$ cat config.mk
export PLATFORM = ihp-sg13g2
export DESIGN_NAME = sdhci_reset_ctrl
export DESIGN_NICKNAME = d
export VERILOG_FILES = /design/src/rtl/sdhci_reset_ctrl.sv
export SDC_FILE = /design/constraint.sdc
export NUM_CORES = 1
export LEC_CHECK = 0
export BUFFER_PORTS_ARGS = -buffer_cell sg13g2_buf_2
export CAP_MARGIN = 0
export CORE_MARGIN = 35
export CORE_UTILIZATION = 40
export CTS_BUF_LIST = sg13g2_buf_4
export DETAILED_ROUTE_END_ITERATION = 8
export PLACE_DENSITY = 0.7
export SYNTH_ARGS = -nofsm -noshare
export SYNTH_HDL_FRONTEND = slang
export SYNTH_SLANG_ARGS = --single-unit
$ cat constraint.sdc
create_clock -name clk_i -period 1.5 [get_ports clk_i]
set_input_delay 0.075 -clock clk_i [delete_from_list [all_inputs] [get_ports clk_i]]
set_output_delay 0.075 -clock clk_i [all_outputs]
set_load 0.01 [all_outputs]
$ cat src/rtl/sdhci_reset_ctrl.sv
// rtl/sdhci_reset_ctrl.sv - soft-reset sequencer: global plus per-domain reset FSMs
module sdhci_reset_ctrl #(
  parameter int unsigned           NumDomains  = 2,
  parameter int unsigned           HoldCycles  = 4,
  parameter logic [NumDomains-1:0] AutoResetEn = {NumDomains{1'b1}}
) (
  input  logic                  clk_i,
  input  logic                  rst_ni,
  input  logic                  sw_reset_all_i,
  input  logic [NumDomains-1:0] sw_reset_dom_i,
  input  logic [NumDomains-1:0] auto_reset_i,
  output logic                  rst_all_no,
  output logic [NumDomains-1:0] rst_dom_no,
  output logic                  clear_all_o,
  output logic [NumDomains-1:0] clear_dom_o,
  output logic [NumDomains:0]   busy_o
);

  typedef enum logic [1:0] {IDLE, HOLD, CLEAR, WAIT} state_e;

  localparam int unsigned    CntW    = $clog2(HoldCycles + 1);
  localparam logic [CntW-1:0] CntLast = CntW'(HoldCycles - 1);

  state_e                all_state_q, all_state_d;
  logic [CntW-1:0]       all_cnt_q, all_cnt_d;
  logic                  all_act_q;
  logic                  global_quiet;
  logic [NumDomains-1:0] auto_q;
  logic [NumDomains-1:0] auto_rise;
  logic [NumDomains-1:0] dom_act;
  logic [NumDomains-1:0] dom_busy;
  logic [NumDomains-1:0] dom_clear;

  // Global FSM next state: a level request starts HOLD, WAIT lingers while the bit stays set
  always_comb begin
    all_state_d = all_state_q;
    all_cnt_d   = all_cnt_q;
    case (all_state_q)
      IDLE: begin
        if (sw_reset_all_i) begin
          all_state_d = HOLD;
          all_cnt_d   = '0;
        end
      end
      HOLD: begin
        if (all_cnt_q == CntLast) all_state_d = CLEAR;
        else                      all_cnt_d   = all_cnt_q + CntW'(1);
      end
      CLEAR:   all_state_d = WAIT;
      WAIT:    if (!sw_reset_all_i) all_state_d = IDLE;
      default: all_state_d = IDLE;
    endcase
  end

  // Global state register; comes out of reset in HOLD so power-on gets a full stretched reset
  always_ff @(posedge clk_i or negedge rst_ni) begin
    if (!rst_ni) begin
      all_state_q <= HOLD;
      all_cnt_q   <= '0;
      all_act_q   <= 1'b1;
    end else begin
      all_state_q <= all_state_d;
      all_cnt_q   <= all_cnt_d;
      all_act_q   <= (all_state_d != IDLE);
    end
  end

  // Auto-reset edge detectors keep tracking even while requests are being discarded
  always_ff @(posedge clk_i or negedge rst_ni) begin
    if (!rst_ni) auto_q <= '0;
    else         auto_q <= auto_reset_i;
  end

  assign auto_rise    = auto_reset_i & ~auto_q & AutoResetEn;
  // Domains may only act when no global reset is running or about to start this cycle
  assign global_quiet = (all_state_q == IDLE) && !sw_reset_all_i;

  for (genvar i = 0; i < NumDomains; i++) begin : g_dom
    state_e          state_q, state_d;
    logic [CntW-1:0] cnt_q, cnt_d;
    logic            act_q;
    logic            req;

    assign req = sw_reset_dom_i[i] | auto_rise[i];

    // Domain FSM next state; a global reset forces it idle and drops any pending request
    always_comb begin
      state_d = state_q;
      cnt_d   = cnt_q;
      if (!global_quiet) begin
        state_d = IDLE;
      end else begin
        case (state_q)
          IDLE: begin
            if (req) begin
              state_d = HOLD;
              cnt_d   = '0;
            end
          end
          HOLD: begin
            if (cnt_q == CntLast) state_d = CLEAR;
            else                  cnt_d   = cnt_q + CntW'(1);
          end
          CLEAR:   state_d = WAIT;
          WAIT:    if (!sw_reset_dom_i[i]) state_d = IDLE;
          default: state_d = IDLE;
        endcase
      end
    end

    // Domain state register
    always_ff @(posedge clk_i or negedge rst_ni) begin
      if (!rst_ni) begin
        state_q <= IDLE;
        cnt_q   <= '0;
        act_q   <= 1'b0;
      end else begin
        state_q <= state_d;
        cnt_q   <= cnt_d;
        act_q   <= (state_d != IDLE);
      end
    end

    assign dom_act[i]   = act_q;
    assign dom_busy[i]  = (state_q != IDLE);
    assign dom_clear[i] = (state_q == CLEAR) && (all_state_q == IDLE);
  end

  // Assertion of rst_ni reaches the outputs combinationally; release goes through the flops
  assign rst_all_no  = rst_ni & ~all_act_q;
  assign rst_dom_no  = {NumDomains{rst_all_no}} & ~dom_act;
  assign clear_all_o = (all_state_q == CLEAR);
  assign clear_dom_o = dom_clear;
  assign busy_o      = {(all_state_q != IDLE), dom_busy};

endmodule

[Yosys cells after proc, flatten, opt, wreduce, memory -nomap -nowiden]
Index checks and enable logic that the tools add are counted.
Cells by class
  bitwise gates (word level): 8
  div/mod/pow operators: 0
  multipliers: 0
  reductions and logical operators: 19
  add/subtract/negate cells: 3
  order comparisons: 0
  eq/ne operators: 18
  shift operators: 0
  muxes and demuxes: 23
Operator list (number)
  $pmux 2 s4: 3
  $mux 2: 11
  $mux 3: 6
  $pmux 3 s2: 3
  $reduce_bool 2->1: 9
  $eq 2x2->1 const B: 6
  $ne 2x2->1 const B: 6
  $add 3x1->3 const B: 3
  $eq 3x2->1 const B: 3
  $reduce_and 4->1: 2
  $eq 2x1->1 const B: 3
  $logic_not 2->1: 3
  $and 2x2->2: 2
  $not 2->2: 2
  $logic_and 1x1->1: 3
  $reduce_and 3->1: 1
  $or 1x1->1: 2
  $and 1x1->1: 1
  $logic_not 1->1: 1
  $not 1->1: 1
Word-level totals
  register bits: 20
  bits in writable memories: 0
  output and inout port bits: 9
  bits in read-only memories: 0
  word-level logic and storage cells: 81
  latch bits: 0
  bits of input ports: 7
  memories kept: 0

[Longest topological paths before layout]
Gate-level depths: netlist (run 1).
  depth in word-level cells: 7
  depth in mapped cells: 5
  depth with buffers taken out: 5

[Worst setup path after synthesis (run 1)]
OpenSTA, ideal clock, no wires.
  path kind: register -> register
  from: reg all_state_q[0]
  to: reg g_dom[0].cnt_q[1]
  required time: 1367 ps
  cell stages (with the launch flop): 5
  clock period less this slack: 841 ps
  setup time: 133 ps
  slack: 659 ps
  buffers on the path: 0
  data arrival time: 708 ps
  path through: dfrbpq_1 > nor2b_2 > nand2_2 > nor3_1 > a221oi_1
On the way
  longest elaborated chain between the ends: 3
RTL lines
  start: declaration: RTL line 24  | state_e all_state_q, all_state_d;
  start signal: assignment: RTL line 62  | all_state_q <= all_state_d;
  $logic_not 2->1: RTL line 76  | assign global_quiet = (all_state_q == IDLE) && !sw_reset_all_i;
  $logic_and 1x1->1: RTL line 76
  $reduce_and 4->1 (no line)
  end signal: assignment: RTL line 119  | cnt_q <= cnt_d;
  end: declaration: RTL line 80  | logic [CntW-1:0] cnt_q, cnt_d;
Every way passes these cells.
A chain may end at the register's enable or synchronous reset.

[Final worst setup path (run 1)]
  from: reg all_state_q[0]
  to: reg g_dom[1].cnt_q[2]
On the way
  longest elaborated chain between the ends: 3
RTL lines (RTL line)
  $logic_not 2->1: 76
  $logic_and 1x1->1: 76
  $reduce_and 4->1 (no line)
  end signal: assignment: 119
  end: declaration: 80
Every way passes these cells.

==> metrics.md, run 1 <==
| Metric | Value |
|---|---|
| Highest clock rate | 1000 MHz |
| CP max stage cell | dfrbpq_1 |
| DR pass1 iterations | 4 |
| Combinational power share | 0.225 |
| Power share of the clock group | 0.151 |
| Die W | 138 microns |
| Mean area per synthesized cell | 15.3 sq um |
| Syn nets | 129 |
| Crit-path cells | nor2b_2 -> nand2_2 -> buf_1 -> nor4_2 -> nor2b_1 |
| RSZ-0062 raised after global routing | false |
| Type of the worst min-delay path | in2reg |
| Internal power | 1.15 mW |
| Remaining global-route overflow | 0 |
| Max-fanout violation count | 0 |
| Post-route ant nets | 0 |
| Hold Fails Final Rpt | 0 |
| Leading area contributor after synthesis | dfrbpq_1 |
| Cell count after synthesis | 122 |
| DRT iter0 DRCs | 35 |
| Critical path class | reg2reg |
| CTS tree | built |
| Via count | 880 |
| Drt total wl | 3410 microns |
| Post-synth top area share | 0.526 |
| Vias in the first global route | 845 |
| Synthesis Warnings | 1 |
| Endpoints failing setup | 0 |
| Synth cell types | 21 |
| Postcts setup bufs | 0 |
| Post-CTS Hold Fix Bufs | 2 |
| CP startpoint kind | flop |
| Cell types occupying the most area after synthesis | dfrbpq_1, nor2_1, a21oi_1 |
| Die Y | 138 microns |
| WP data required | 1570 ps |
| I/O Pins | 16 |
| Seq pwr share | 0.624 |
| Lkg Pwr | 148 nW |
| Finished Cell Area | 2130 sq um |
| CTS Buf Count | 5 |
| Pwr Density | 718 nW/um^2 |
| NetSw | 0.377 mW |
| Final period util | 0.666 |
| Slew @ Worst Pin | 173 ps |
| Layout cell share with drive strength beyond 1 | 0.169 |
| Sw frac | 0.246 |
| Minimum clock period | 999 ps |
| Worst Path Arrival | 1070 ps |
| Max FO, Critical Path | 8 |
| Mapped Area | 1860 sq um |
| Vias per cell | 5.95 |
| Num Clock Sinks | 20 |
| Dpl hpwl | 2740 microns |
| Sequential area share after synthesis | 0.526 |
| CTS resizes | 0 |
| Die area | 19100 sq um |
| Hold WS | 33.8 ps |
| Root buffer cell | buf_4 |
| Total GRT Usage | 0.0245 |
| Slew margin rel. | 0.931 |
| Routed WL per cell | 23.0 microns |
| Layout area overhead | 14.4% |
| Setup ws final | 501 ps |
| Fillcell total | 269 |
| Clk buf depth | 2 |
| First-pass GRT wire length | 5220 microns |
| Antenna Cells | 0 |
| Flops & latches, synth | 20 |
| TNS Setup | 0 ps |
| Port Buffers | 15 |
| Slowest Stage Delay on Critical Path | 250 ps |
| Remaining DRCs | 0 |
| Core ar. | 4380 sq um |
| Outcome | completed |
| Final Max Tran Viols | 0 |
| Worst-path clk slew | 40 ps |
| Tapcells | 0 |
| Worst vdd ir | 0.00702 V |
| Initial core utilization | 0.425 |
| Max cap viols | 0 |
| Clock skew | 4.03 ps |
| Final nets | 157 |
| Initial antenna violation count | 0 |
| Pre-CTS WS | 506 ps |
| Placed inst area | 2030 sq um |
| CP Capture Type | flop |
| Gpl congestion | 0.523 |
| Skew-Pair Late Insertion Delay | 180 ps |
| Largest net degree at the start of global routing | 9 |
| Core Rows | 17 |
| H-tree levels | 2 |
[final timing paths]
| path | to | from | cells past startpoint | slack, ps |
|---|---|---|---|---|
| worst min-delay path | all_act_q | sw_reset_all_i | 2 | 30 |
| worst max-delay path | g_dom[1].cnt_q[2] | all_state_q[0] | 5 | 500 |
| max in group asynchronous | g_dom[0].act_q | rst_ni | 2 | 1130 |
| worst min register to register | all_cnt_q[2] | all_cnt_q[2] | 2 | 300 |
| worst max register to register | g_dom[1].cnt_q[2] | all_state_q[0] | 5 | 500 |
| min in group asynchronous | g_dom[1].state_q[1] | rst_ni | 1 | 140 |
[cells in the mapped netlist]
cell type,count
buf_2,1
a221oi_1,2
nand3_1,1
dfrbpq_1,20
nor2_1,15
and2_1,5
nand3b_1,1
nand2b_1,7
a22oi_1,3
nor2b_2,1
inv_1,11
nand2_2,1
o21ai_1,12
a21oi_1,12
mux2_1,1
nand2_1,14
nor3_1,6
a21oi_2,1
inv_2,1
nor4_2,1
nor2b_1,6
[stage by stage]
step,utilization,std cells,total power [mW]
after floorplan,-,122,1.19
after global placement,0.463,141,1.29
after detailed placement,0.463,141,1.31
after CTS,0.487,148,1.54
after global routing,0.487,148,1.61
final,0.487,148,1.53
[layout by cell type, fill, tap and decap left out]
cell           netlist  routed
dfrbpq_1            20      20
nor2_1              15      15
buf_2                1      15
nand2_1             14      14
a21oi_1             12      12
o21ai_1             12      12
inv_1               11      11
nand2b_1             7       7
nor3_1               6       6
nor2b_1              6       6
and2_1               5       5
buf_4                0       5
buf_1                0       5
a22oi_1              3       3
a221oi_1             2       2
dlygate4sd3_1        0       2
inv_2                1       1
nand3b_1             1       1
nor2b_2              1       1
nand2_2              1       1
a21oi_2              1       1
nor4_2               1       1
nand3_1              1       1
mux2_1               1       1
[critical path, delay by kind of cell, from the launching register on]
kind / cells / cell delay, ps
flip-flops: 1 / 250
AND/OR/NAND/NOR: 4 / 490
buffers and inverters: 1 / 140
[state kept, by name, indices dropped and copies added, names as in the netlist]
name	count
g_dom.state_q	4
all_act_q	1
g_dom.act_q	2
g_dom.cnt_q	6
all_state_q	2
all_cnt_q	3
auto_q	2
[cells by family after synthesis]
kind of cell    Yosys count  share of synthesized area
buf+inv                  13                     0.0409
simple gates             58                      0.266
compound gates           30                      0.158
mux                       1                    0.00974
flops                    20                      0.526
[cell type report]
type | instances | area, sq um | area share
Sequential cell | 20 | 980 | 0.460
Multi-Input combinational cell | 89 | 807 | 0.379
Timing Repair Buffer | 22 | 205 | 0.0962
Clock buffer | 5 | 72.6 | 0.0340
Inverter | 12 | 67.1 | 0.0315
[power groups by stage]
| stage | clock network (mW) | registers (mW) | logic (mW) |
|---|---|---|---|
| detailed placement | 0 | 0.962 | 0.347 |
| global placement | 0 | 0.959 | 0.335 |
| floorplan | 0 | 0.942 | 0.246 |
| global route | 0.256 | 0.964 | 0.387 |
| CTS | 0.240 | 0.954 | 0.350 |
| finish | 0.231 | 0.955 | 0.344 |
[per-layer routing]
metal	wire [microns]	global-route usage	up-vias
Metal3	1680	0.0450	10
Metal2	1700	0.0537	391
Metal5	0	0	-
Metal1	-	-	479
Metal4	28	0	0
Power figures use the tool's default switching activity.
==> inputs of run 2 (changes only) <==
==> constraint.sdc (replaced) <==
create_clock -name clk_i -period 1 [get_ports clk_i]
set_input_delay 0.05 -clock clk_i [delete_from_list [all_inputs] [get_ports clk_i]]
set_output_delay 0.05 -clock clk_i [all_outputs]
set_load 0.01 [all_outputs]
==> run 2 against run 1 <==
  * Final area rose by 0.34%
  * Core utilization rose by 0.17 points
  * Non-clock buffer count rose by 1
  * Total power rose by 51%
  * Wire length fell by 2.0%
  * Clock power rose by 52%
  * Via count rose by 5.6%
  * Sequential share of layout area fell by 0.16 points
  * Cell count rose by 0.68%
  * Global-route usage barely moved
  * Count of clock-buffer cells in the layout did not move
  * Clock skew fell by 1.2 ps
==> metrics.md, run 2 (synthesis results as in run 1) <==
| Metric | Value |
|---|---|
| Max reg flops | 6 (unchanged) |
| RSZ-0062 raised after global routing | false |
| Dpl hpwl | 2650 microns (-3.3%) |
| Worst vdd ir | 0.00854 V (+22%) |
| Max cap viols | 0 (unchanged) |
| CP Capture Type | flop |
| Global-route Metal3 utilization | 0.0445 (-0.000545) |
| Clk buf depth | 2 (unchanged) |
| Max-fanout violation count | 0 (unchanged) |
| Hold Fails Final Rpt | 0 (unchanged) |
| Most numerous cell on the critical path | o21ai_1 |
| NetSw | 0.572 mW (+52%) |
| Largest net degree at the start of global routing | 9 (unchanged) |
| Core Rows | 17 (unchanged) |
| R2R setup slack | 120 ps (-380 ps) |
| Crit-path cells | dlygate4sd3_1 -> buf_2 -> nor2b_1 -> o21ai_1 -> o21ai_1 -> a221oi_1 |
| H-tree levels | 2 (unchanged) |
| Post-route ant nets | 0 (unchanged) |
| WP data required | 1050 ps (-520 ps) |
| CP startpoint kind | input pin |
| Tapcells | 0 (unchanged) |
| Slowest Stage Delay on Critical Path | 360 ps (+110 ps) |
| Remaining DRCs | 0 (unchanged) |
| Vias in the first global route | 835 (-1.2%) |
| CTS Buf Count | 5 (unchanged) |
| Layout area overhead | 14.8% |
| Sw frac | 0.248 (+0.00174) |
| Largest regs | g_dom.cnt_q (6), g_dom.state_q (4), all_cnt_q (3) |
| Vias per cell | 6.23 (+4.9%) |
| Skew-Pair Late Insertion Delay | 190 ps (about the same) |
| First-pass GRT wire length | 5110 microns (-2.1%) |
| Worst Hold End | all_act_q |
| Routed WL per cell | 22.4 microns (-2.7%) |
| Seq pwr share | 0.617 (-0.007) |
| I/O Pins | 16 (unchanged) |
| Drt total wl | 3340 microns (-2.0%) |
| Die Y | 138 microns (unchanged) |
| Core ar. | 4380 sq um (unchanged) |
| DR pass1 iterations | 4 (unchanged) |
| Via count | 929 (+5.6%) |
| Critical path class | in2reg |
| CTS tree | built |
| Total GRT Usage | 0.0241 (-0.000407) |
| Die area | 19100 sq um (unchanged) |
| Worst reg2reg startpoint | all_state_q[0] |
| Port Buffers | 15 (unchanged) |
| Outcome | completed |
| Gpl congestion | 0.532 (+1.7%) |
| Lkg Pwr | 148 nW (about the same) |
| CTS resizes | 0 (unchanged) |
| R2r worst-path depth | 4 (-1) |
| Num Clock Sinks | 20 (unchanged) |
| Finished Cell Area | 2140 sq um (+0.34%) |
| Highest clock rate | 1070 MHz |
| R2r endpoint | g_dom[0].cnt_q[1] |
| Worst hold start | sw_reset_all_i |
| Most frequent cells in the layout | dfrbpq_1, nor2_1, buf_2 |
| Metal4 track demand over resource | 0 (unchanged) |
| Placed inst area | 2030 sq um (+0.36%) |
| Antenna Cells | 0 (unchanged) |
| Worst-path clk slew | 40 ps (about the same) |
| DRT iter0 DRCs | 44 (+26%) |
| Busiest grt layer | Metal2 |
| Initial core utilization | 0.425 (unchanged) |
| Grt Metal2 use | 0.0526 (-0.00115) |
| Most common cell after layout, fill and taps aside | dfrbpq_1 |
| Combinational power share | 0.231 (+0.006) |
| Clock skew | 2.84 ps (-1.19 ps) |
| Worst Path Arrival | 980 ps (-90 ps) |
| Hold depth | 2 (unchanged) |
| Die W | 138 microns (unchanged) |
| CP max stage cell | dlygate4sd3_1 |
| Slew margin rel. | 0.926 (-0.00507) |
| Initial antenna violation count | 0 (unchanged) |
| TNS Setup | 0 ps (unchanged) |
| Final Max Tran Viols | 0 (unchanged) |
| Slew @ Worst Pin | 185 ps (+12.7 ps) |
| Layout cell share with drive strength beyond 1 | 0.168 (-0.00113) |
| Type of the worst min-delay path | in2reg |
| Root buffer cell | buf_4 |
| Endpoints failing setup | 0 (unchanged) |
| Largest Register | g_dom.cnt_q |
| Pwr Density | 1080 nW/um^2 (+50%) |
| Remaining global-route overflow | 0 (unchanged) |
| Final period util | 0.933 |
| Internal power | 1.74 mW (+50%) |
| Max FO, Critical Path | 3 (-5) |
| Final nets | 158 (+0.64%) |
| Power share of the clock group | 0.152 (about the same) |
| Minimum clock period | 933 ps |
-- run 2: layout make-up --
type / instances / area (sq um)
fillers: 265 / 2240
inverters: 12 / 67.1
multi-input cells: 89 / 807
flip-flops and latches: 20 / 980
repair buffers: 23 / 212
clock buffers: 5 / 72.6
-- run 2: what timing repair did --
| item | 4_1_cts | 5_1_grt |
|---|---|---|
| setup endpoints to repair | 0 | 0 |
| setup buffers | 0 | 0 |
| hold endpoints to repair | 2 | 0 |
| hold buffers | 2 | 0 |
-- run 2: worst max path at each step --
stage / from / end / cells past startpoint
after floorplan: all_state_q[0] / g_dom[0].cnt_q[1] / 4
after global placement: all_state_q[0] / g_dom[1].state_q[0] / 4
after detailed placement: all_state_q[0] / g_dom[0].cnt_q[1] / 4
after CTS: all_state_q[1] / clear_dom_o[1] / 4
after global routing: all_state_q[1] / clear_dom_o[1] / 4
final: auto_reset_i[0] / g_dom[0].cnt_q[1] / 6
-- run 2: worst max-delay path, delay by kind of cell --
| family | cells | cell delay, ps |
|---|---|---|
| simple gates | 1 | 90 |
| compound gates | 3 | 400 |
| buf+inv | 2 | 440 |
-- run 2: per-stage QoR --
step / utilization / instances / worst slack (ps) / total power, mW / hold slack (ps)
2_1_floorplan: - / 122 / 159 / 1.78 / 82.2
3_3_place_gp: 0.464 / 142 / 180 / 1.95 / 148
3_5_place_dp: 0.464 / 142 / 122 / 1.97 / 149
4_1_cts: 0.488 / 149 / 63.3 / 2.33 / 0.261
5_1_grt: 0.488 / 149 / 0.162 / 2.43 / 5.54
6_report: 0.488 / 149 / 66.6 / 2.31 / 9.25
-- run 2: layer usage --
metal,share of wire,up-vias,wire length (microns)
Metal3,0.51,27,1700
Metal4,0.028,0,95
Metal2,0.46,423,1550
Metal1,-,479,-
Metal5,0,-,0
-- run 2: power by group through the flow --
| stage | logic [mW] | clock network (mW) | registers, mW |
|---|---|---|---|
| 6_report | 0.533 | 0.350 | 1.42 |
| 5_1_grt | 0.599 | 0.393 | 1.44 |
| 4_1_cts | 0.539 | 0.363 | 1.43 |
| 3_5_place_dp | 0.532 | 0 | 1.44 |
| 3_3_place_gp | 0.521 | 0 | 1.43 |
| 2_1_floorplan | 0.369 | 0 | 1.41 |
==> inputs of run 3 (changes only) <==
==> constraint.sdc (replaced) <==
create_clock -name clk_i -period 1 [get_ports clk_i]
set_input_delay 0.1 -clock clk_i [delete_from_list [all_inputs] [get_ports clk_i]]
set_output_delay 0.1 -clock clk_i [all_outputs]
set_load 0.01 [all_outputs]
==> run 3 against run 2 <==
  * Clock skew fell by 0.55 ps
  * Wire length rose by 4.7%
  * Non-clock buffer count rose by 1
  * Largest cell class unchanged
==> metrics.md, run 3 (synthesis results as in run 1) <==
| Metric | Value |
|---|---|
| Tapcells | 0 (unchanged) |
| Routed wl Metal4 | 76 microns (-20%) |
| Root buffer cell | buf_4 |
| Hold Fails Final Rpt | 0 (unchanged) |
| Slew margin rel. | 0.923 (-0.00352) |
| Setup ws final | 51.2 ps (-15.4 ps) |
| Highest clock rate | 1050 MHz (-1.6%) |
| Max FO, Critical Path | 3 (unchanged) |
| Die Y | 138 microns (unchanged) |
| Die W | 138 microns (unchanged) |
| Final Max Tran Viols | 0 (unchanged) |
| Largest Register | g_dom.cnt_q |
| Largest net degree at the start of global routing | 9 (unchanged) |
| Finished Cell Area | 2160 sq um (+0.93%) |
| Pre-CTS WS | 162 ps (+40.9 ps) |
| DRT iter0 DRCs | 40 (-9.1%) |
| NetSw | 0.582 mW (+1.7%) |
| Sw frac | 0.250 (+0.00219) |
| Layout cell share with drive strength beyond 1 | 0.187 (+0.0189) |
| Seq pwr share | 0.610 (-0.007) |
| DR pass1 iterations | 4 (unchanged) |
| Multi-input gate area | 818 sq um (+1.3%) |
| Type of the worst min-delay path | in2reg |
| Max reg flops | 6 (unchanged) |
| CTS tree | built |
| I/O Pins | 16 (unchanged) |
| Worst path bufs/invs | 2 (unchanged) |
| Routed WL per cell | 23.3 microns (+4.0%) |
| Final period util | 0.949 (+0.0154) |
| Metal2 WL | 1700 microns (+9.7%) |
| Initial core utilization | 0.425 (unchanged) |
| Clk buf depth | 2 (unchanged) |
| Remaining global-route overflow | 0 (unchanged) |
| Hold WS | 60.4 ps (+51.2 ps) |
| Clock skew | 2.29 ps (-0.548 ps) |
| Drt total wl | 3500 microns (+4.7%) |
| Placed inst area | 2030 sq um (unchanged) |
| Power share of the clock group | 0.152 (about the same) |
| Vias in the first global route | 906 (+8.5%) |
| Most common cell after layout, fill and taps aside | dfrbpq_1 |
| Gpl congestion | 0.525 (-1.3%) |
| Internal power | 1.75 mW (+0.55%) |
| Max cap viols | 0 (unchanged) |
| Port Buffers | 15 (unchanged) |
| CTS Buf Count | 5 (unchanged) |
| Dpl hpwl | 2750 microns (+4.1%) |
| Via count | 916 (-1.4%) |
| WP data required | 1050 ps (about the same) |
| CP Capture Type | flop |
| Core ar. | 4380 sq um (unchanged) |
| Initial antenna violation count | 0 (unchanged) |
| CP max stage cell | dlygate4sd3_1 |
| Most numerous cell on the critical path | o21ai_1 |
| Uppermost layer routed | Metal4 |
| Slowest Stage Delay on Critical Path | 360 ps (about the same) |
| Endpoints failing setup | 0 (unchanged) |
| Metal3 wire len | 1720 microns (+1.5%) |
| Die area | 19100 sq um (unchanged) |
| FF+latch area | 980 sq um (unchanged) |
| First-pass GRT wire length | 5450 microns (+6.6%) |
| Num Clock Sinks | 20 (unchanged) |
| Post-route ant nets | 0 (unchanged) |
| Remaining DRCs | 0 (unchanged) |
| Vias per cell | 6.11 (-2.1%) |
| Combinational power share | 0.238 (+0.007) |
| Minimum clock period | 949 ps (+15.4 ps) |
| Worst vdd ir | 0.00704 V (-18%) |
| Lkg Pwr | 146 nW (-0.84%) |
| Fillcell total | 269 (+1.5%) |
| Outcome | completed |
| Critical path's top delay family | buffers and inverters |
| H-tree levels | 2 (unchanged) |
| Largest regs | g_dom.cnt_q (6), g_dom.state_q (4), all_cnt_q (3) |
| Antenna Cells | 0 (unchanged) |
| Slew @ Worst Pin | 194 ps (+8.84 ps) |
| Worst-path clk slew | 40 ps (about the same) |
| Critical path class | in2reg |
| Crit-path cells | dlygate4sd3_1 -> buf_2 -> nor2b_1 -> o21ai_1 -> o21ai_1 -> a221oi_1 |
| Pwr Density | 1080 nW/um^2 (about the same) |
| Max-fanout violation count | 0 (unchanged) |
| Skew-Pair Late Insertion Delay | 190 ps (about the same) |
| Total GRT Usage | 0.0258 (+0.00168) |
| Most frequent cells in the layout | dfrbpq_1, buf_2, nor2_1 |
| CP startpoint kind | input pin |
| Worst Path Arrival | 1000 ps (+20 ps) |
| Core Rows | 17 (unchanged) |
| Layout area overhead | 15.9% |
| Final nets | 159 (+0.63%) |
run 3: worst register-to-register path, stage delays in order (launching register included):
cell and delay (ps):
dfrbpq_1 180, nor2b_2 150, nand2_2 150, buf_1 120, a221oi_1 90
run 3: worst paths after layout:
path                              startpoint             endpoint  slack (ps)  depth (start not counted)
setup / recovery             auto_reset_i[0]    g_dom[0].cnt_q[1]          50                          6
hold reg to reg            g_dom[0].cnt_q[1]    g_dom[0].cnt_q[1]         300                          2
min in group asynchronous             rst_ni    g_dom[1].cnt_q[0]         150                          1
max in group asynchronous             rst_ni         all_cnt_q[1]         590                          2
hold / removal                sw_reset_all_i            all_act_q          60                          2
setup reg to reg              all_state_q[0]  g_dom[0].state_q[0]         160                          4
run 3: stage by stage:
step | cells | util | setup TNS, ps | total power [mW]
final | 150 | 0.493 | 0 | 2.33
after global routing | 150 | 0.493 | -0.0392 | 2.46
after CTS | 149 | 0.489 | 0 | 2.34
after detailed placement | 142 | 0.464 | 0 | 1.97
after global placement | 142 | 0.464 | 0 | 1.95
after floorplan | 122 | - | 0 | 1.78
run 3: area by class of cell:
cell class / count / share of cell area
repair buffers: 24 / 0.103
inverters: 12 / 0.0311
multi-input cells: 89 / 0.379
flip-flops and latches: 20 / 0.454
clock buffers: 5 / 0.0336
run 3: timing repair:
item / in CTS / in global routing
gates resized for setup: 1 / 2
hold buffers: 2 / 0
pin swaps: 0 / 1
setup buffers: 0 / 1
endpoints found under the hold margin: 2 / 0
endpoints found under the setup margin: 2 / 2
run 3: power by group through the flow:
| stage | clock network [mW] | registers [mW] | logic, mW |
|---|---|---|---|
| after floorplan | 0 | 1.41 | 0.369 |
| after global placement | 0 | 1.43 | 0.524 |
| after detailed placement | 0 | 1.43 | 0.543 |
| after CTS | 0.363 | 1.42 | 0.554 |
| after global routing | 0.393 | 1.44 | 0.631 |
| final | 0.353 | 1.42 | 0.555 |
run 3: per-layer routing:
layer   vias up  GRT usage
Metal1      481          -
Metal2      419     0.0560
Metal3       16     0.0470
Metal4        0   0.000918
Metal5        -          0
